--- src/rtl/flag_status_register.sv ---
// Captures ALU result/flags, accumulates sticky flags and saturating event
// counters, evaluates condition codes and serves counter snapshots by handshake.
module flag_status_register (
    input  logic       clk,
    input  logic       rst_n,
    input  logic       in_valid,
    input  logic [7:0] resultado,
    input  logic [2:0] flags_in,
    input  logic [2:0] operacao,
    input  logic       clear_sticky,
    input  logic [2:0] cond_sel,
    input  logic       rd_req,
    input  logic [1:0] rd_sel,
    output logic       in_ready,
    output logic [7:0] res_q,
    output logic [2:0] flags_q,
    output logic [2:0] sticky_q,
    output logic       cond_true,
    output logic       rd_valid,
    output logic [7:0] rd_data
);

    localparam int unsigned DATA_W = 8;
    localparam int unsigned FLAG_W = 3;
    localparam int unsigned CNT_W  = 8;
    localparam logic [2:0]  OP_ADD = 3'b100;
    localparam logic [2:0]  OP_SUB = 3'b101;

    typedef enum logic [1:0] {
        IDLE   = 2'd0,
        UPDATE = 2'd1,
        READ   = 2'd2
    } state_t;

    state_t state;
    state_t next_state;
    logic   capture;
    logic   update;
    logic   load_rd;

    logic [FLAG_W-1:0] flags_masked;
    logic [CNT_W-1:0]  cnt_z;
    logic [CNT_W-1:0]  cnt_c;
    logic [CNT_W-1:0]  cnt_v;
    logic [CNT_W-1:0]  cnt_op;
    logic [CNT_W-1:0]  cnt_sel;

    // Saturating increment: holds at all-ones instead of wrapping
    function automatic logic [CNT_W-1:0] sat_inc(input logic [CNT_W-1:0] v, input logic en);
        return (en && (v != {CNT_W{1'b1}})) ? v + CNT_W'(1) : v;
    endfunction

    always_ff @(posedge clk or negedge rst_n) begin
        if (!rst_n) begin
            state <= IDLE;
        end else begin
            state <= next_state;
        end
    end

    // Capture has priority over a pending readback request in IDLE
    always_comb begin
        next_state = state;
        capture    = 1'b0;
        update     = 1'b0;
        load_rd    = 1'b0;
        case (state)
            IDLE: begin
                if (in_valid) begin
                    capture    = 1'b1;
                    next_state = UPDATE;
                end else if (rd_req) begin
                    load_rd    = 1'b1;
                    next_state = READ;
                end
            end
            UPDATE: begin
                update     = 1'b1;
                next_state = IDLE;
            end
            READ: begin
                if (!rd_req) begin
                    next_state = IDLE;
                end
            end
            default: next_state = IDLE;
        endcase
    end

    assign in_ready = (state == IDLE);

    // Only ADD/SUB produce meaningful V and C; Zero always passes through
    assign flags_masked = ((operacao == OP_ADD) || (operacao == OP_SUB)) ?
                          flags_in : {2'b00, flags_in[0]};

    always_ff @(posedge clk or negedge rst_n) begin
        if (!rst_n) begin
            res_q   <= '0;
            flags_q <= '0;
        end else if (capture) begin
            res_q   <= DATA_W'(resultado);
            flags_q <= flags_masked;
        end
    end

    // Clear wins over a same-cycle UPDATE increment
    always_ff @(posedge clk or negedge rst_n) begin
        if (!rst_n) begin
            sticky_q <= '0;
            cnt_z    <= '0;
            cnt_c    <= '0;
            cnt_v    <= '0;
            cnt_op   <= '0;
        end else if (clear_sticky) begin
            sticky_q <= '0;
            cnt_z    <= '0;
            cnt_c    <= '0;
            cnt_v    <= '0;
            cnt_op   <= '0;
        end else if (update) begin
            sticky_q <= sticky_q | flags_q;
            cnt_z    <= sat_inc(cnt_z, flags_q[0]);
            cnt_c    <= sat_inc(cnt_c, flags_q[1]);
            cnt_v    <= sat_inc(cnt_v, flags_q[2]);
            cnt_op   <= sat_inc(cnt_op, 1'b1);
        end
    end

    always_comb begin
        cnt_sel = cnt_z;
        case (rd_sel)
            2'b00:   cnt_sel = cnt_z;
            2'b01:   cnt_sel = cnt_c;
            2'b10:   cnt_sel = cnt_v;
            2'b11:   cnt_sel = cnt_op;
            default: cnt_sel = cnt_z;
        endcase
    end

    // Snapshot taken on entry to READ so later clears cannot disturb it
    always_ff @(posedge clk or negedge rst_n) begin
        if (!rst_n) begin
            rd_data  <= '0;
            rd_valid <= 1'b0;
        end else begin
            if (load_rd) begin
                rd_data <= cnt_sel;
            end
            rd_valid <= (next_state == READ);
        end
    end

    always_comb begin
        cond_true = 1'b0;
        case (cond_sel)
            3'b000:  cond_true = 1'b1;
            3'b001:  cond_true = flags_q[0];
            3'b010:  cond_true = ~flags_q[0];
            3'b011:  cond_true = flags_q[1];
            3'b100:  cond_true = ~flags_q[1];
            3'b101:  cond_true = flags_q[2];
            3'b110:  cond_true = ~flags_q[2];
            3'b111:  cond_true = 1'b0;
            default: cond_true = 1'b0;
        endcase
    end

endmodule

--- config.mk ---
export PLATFORM = ihp-sg13g2
export DESIGN_NAME = flag_status_register
export DESIGN_NICKNAME = d
export VERILOG_FILES = /design/src/rtl/flag_status_register.sv
export SDC_FILE = /design/constraint.sdc
export NUM_CORES = 1
export LEC_CHECK = 0
export BUFFER_PORTS_ARGS = -buffer_cell sg13g2_buf_2
export CAP_MARGIN = 10
export CELL_PAD_IN_SITES_DETAIL_PLACEMENT = 1
export CELL_PAD_IN_SITES_GLOBAL_PLACEMENT = 2
export CORE_MARGIN = 24
export CORE_UTILIZATION = 40
export CTS_CLUSTER_DIAMETER = 150
export DETAILED_ROUTE_END_ITERATION = 8
export PLACE_DENSITY_LB_ADDON = 0.1
export SLEW_MARGIN = 20
export SYNTH_ARGS = -nofsm -noshare
export SYNTH_HDL_FRONTEND = slang
export SYNTH_SLANG_ARGS = --single-unit
--- constraint.sdc ---
create_clock -name clk -period 2.7 [get_ports clk]
set_input_delay 0.27 -clock clk [delete_from_list [all_inputs] [get_ports clk]]
set_output_delay 0.27 -clock clk [all_outputs]
set_load 0.005 [all_outputs]
==> metrics list <==
* Setup crit start kind: flip-flop
- Number of iterations in the first detailed-routing pass: 4
- Layout fillers: 837
- Number of pins exceeding their max-slew limit in the final report: 0
* # resized after CTS: 0
- The share of synthesized area in the top cell type comes to 0.540.
* Delay of the slowest cell on the worst path: 350 ps
- The analysis attributes to cell leakage a power of roughly 410 nW.
- Average cell area after synthesis: 19.2 um^2
- Setup violations remaining at the end of the flow were counted as 0.
* Number of max-cap violations: 0
- Clock buffer depth: 2
- Period utilisation layout: 0.471
* Predominant post-synthesis flop cell: sg13g2_dfrbpq_1
- The smallest clock period supported by the final layout is computed as 1270 ps.
- In this run the post-CTS setup repair buffer count came out at 0.
- The initial utilization of the core area, before any placement, comes to 0.412.
- The share of the Yosys chip area taken by registers is 0.540.
- Peak Freq: 786 MHz
* Input/output buffers: 47
- The flow ran to the end, and the final reports show no timing, DRC or antenna violations.
* Num Clock Sinks: 56
* Leading area contributor after synthesis: sg13g2_dfrbpq_1
- Counting the buffers created by CTS gives 9.
- The critical path is of the reg2reg type.
* Initial antenna violation count: 0
- Sum of net half-perimeters after detailed placement: approximately 7900 um
* Maximum number of pins on one net before global-route repair: 9
* Worst rel slew slack: 0.794
- Yosys attributes the largest share of cell area to sg13g2_dfrbpq_1 (54%), sg13g2_mux2_1 (7.1%), sg13g2_mux4_1 (6.0%).
* Antenna Cells: 0
- The tightest hold path in the finished design has a slack of 181 ps.
- Worst Path Required: 2800 ps
* Total area of multi-input combinational cells: 2110 um^2
- The path class of the tightest hold or removal check is in2reg.
- Nets in the synthesized netlist: 289
* Worst Path Arrival: 1370 ps
- TritonCTS clock tree: done
- Hold buffer count at cts: 0
* Final Non-Filler Cells: 327
- Global-route wire length before repair: 16000 um
- Iteration-0 DRC Markers: 78
- The detailed router put a total of 5790 um of wire on Metal2.
- Ratio of routed vias to standard cells: 6.37
- In the detailed route, the total length drawn on Metal4 is ~49 um.
* Horizontal die dimension: between 150 and 200 um
* Cell area after technology mapping: ~5100 um^2
- For the worst-skew pair, the clock arrives at the later sink with an insertion delay of 240 ps.
* Maximum VDD drop: 3.65 mV
- Root Buffer Master: sg13g2_buf_4
* Area overhead of the layout relative to synthesis: 11.4%
- The worst setup path is captured at a flip-flop.
- Worst hold stages: 2
- The die covers around 26000 um^2.
- Summed over all layers, the routed wires come to 9960 um.
* Critical path buffer and inverter count: 0
* Fraction of final layout cells sized beyond drive strength 1: 0.183
* Count of pins on the block boundary: just under 50
- After synthesis the netlist holds a flip-flop and latch count of 56.
* Distinct cell type count of the synthesized netlist: 27
- Area inside the core boundary: around 12000 um^2
* Final count of hold timing violations: 0
* Critical path peak fanout: 8
- CP cell instances: nand3b_1 -> nor2_2 -> nand3_1 -> a221oi_1
* Weighted congestion reported at the end of routability-driven placement: roughly 0.49
- Overall track demand over capacity in global routing: 0.0548
- Crit path max-delay cell type: sg13g2_nand3b_1
* Die height: 161 um
- Logic depth of the worst setup path including buffers: 4
- In the detailed route, the total length drawn on Metal3 is 4130 um.
- Tap Count: 0
- Grouping stages by cell kind, the critical path spends the most delay in simple AND/OR/NAND/NOR gates.
- Dividing the detail-routed wire length by the instance count gives 30.5 um.
* Total number of yosys warnings: 1
* Cell count after placement: ~320
* Max-fanout violation count: 0
- Remaining antenna violation count: 0
- After routing, the total negative slack on setup checks comes to 0 ps.
- Worst R2R Path Depth: 4
- Row generation in the floorplan step produced 29 rows.
- Via total after detailed routing: roughly 2100
* Setup repair after global routing missed its margin: false
* Final #Nets: 353
- After clock tree synthesis, the clock-pin slew on the worst setup and hold paths is about 50 ps.
- Slew at the pin closest to its max-slew limit: 517 ps
- Synthesis produced 265 cells.
* Register cell area after layout: around 2700 um^2
- Vias in the first global route: 2280
* H-tree lvl count: 3
- On the final layout, the worst clock skew is 7.92 ps.
- In the routed design, unresolved DRC markers number 0.
- Overflow left after global routing: 0
* Total power divided by cell area: 287 nW/um^2
## path summary, 6_finish.rpt
| check | startpoint | end | slack [ps] |
|---|---|---|---|
| hold reg to reg | sticky_q[1]$_DFFE_PN0P_ | sticky_q[1]$_DFFE_PN0P_ | 300 |
| setup / recovery | state[0]$_DFF_PN0_ | cnt_v[6]$_DFFE_PN0P_ | 1430 |
| max in group asynchronous | rst_n | cnt_op[3]$_DFFE_PN0P_ | 1750 |
| setup reg to reg | state[0]$_DFF_PN0_ | cnt_v[6]$_DFFE_PN0P_ | 1430 |
| hold / removal | in_valid | rd_valid$_DFF_PN0_ | 180 |
| min in group asynchronous | rst_n | rd_data[5]$_DFFE_PN0P_ | 250 |
## power breakdown
group          internal [mW]  switching [mW]
Combinational         0.0789          0.0613
Sequential              1.17          0.0207
Clock                  0.123           0.172
Total                   1.37           0.254
## cell type report
cell class              count  share of cell area
flip-flops and latches     56               0.485
multi-input cells         176               0.373
repair buffers             65              0.0985
clock buffers               9              0.0231
inverters                  21              0.0202
## worst reg2reg max path: stages (launching register included)
cell,delay (ps)
sg13g2_dfrbpq_1,270
sg13g2_nand3b_1,350
sg13g2_nor2_2,250
sg13g2_nand3_1,120
sg13g2_a221oi_1,150
## cell families (layout without fill, tap and decap cells)
family | Yosys count | count (layout) | synth area share
buffers and inverters | 33 | 95 | 0.0440
muxes | 28 | 28 | 0.132
xor gates and xnor gates | 1 | 1 | 0.00286
and+or+nand+nor | 108 | 108 | 0.208
AOI/OAI and AO/OA | 39 | 39 | 0.0729
DFF | 56 | 56 | 0.540
## state kept, by name (all words and copies together) (netlist names), 3 cells and up
register / flops
cnt_c: 8
cnt_op: 8
cnt_v: 8
cnt_z: 8
flags_q: 3
rd_data: 8
res_q: 8
sticky_q: 3
## per-layer routing
metal	part of all wire	vias up	global-route usage
Metal5	0	-	0
Metal4	0.0049	0	0
Metal3	0.41	14	0.0807
Metal2	0.58	940	0.146
Metal1	-	1130	-
## cells in the final DEF (no fill, tap or decap), types with 2 or more instances in the layout
master / instances
sg13g2_a21oi_1: 24
sg13g2_a221oi_1: 3
sg13g2_and4_1: 8
sg13g2_buf_1: 18
sg13g2_buf_2: 47
sg13g2_buf_4: 9
sg13g2_dfrbpq_1: 56
sg13g2_inv_1: 21
sg13g2_mux2_1: 20
sg13g2_mux4_1: 8
sg13g2_nand2_1: 8
sg13g2_nand2b_1: 2
sg13g2_nand3_1: 14
sg13g2_nand3b_1: 5
sg13g2_nand4_1: 10
sg13g2_nor2_1: 10
sg13g2_nor2_2: 3
sg13g2_nor2b_1: 19
sg13g2_nor3_1: 21
sg13g2_o21ai_1: 12
sg13g2_or2_1: 2
sg13g2_or4_1: 2
## cells in the mapped netlist, types with 10 or more instances
cell             count
sg13g2_mux2_1       20
sg13g2_dfrbpq_1     56
sg13g2_nand4_1      10
sg13g2_nor2b_1      19
sg13g2_o21ai_1      12
sg13g2_a21oi_1      24
sg13g2_nor3_1       21
sg13g2_nand3_1      14
sg13g2_nor2_1       10
sg13g2_inv_1        21
## metrics by stage
step                      utilization  setup WS, ps  power [mW]  cell area [um^2]
final                           0.459          1430        1.63              5660
after global routing            0.459          1240        1.69              5660
after CTS                       0.459          1400        1.64              5660
after detailed placement        0.449          1430        1.35              5520
after global placement          0.449          1440        1.35              5520
after floorplan                     -          1770        1.28              5080
Power figures use the tool's default switching activity.
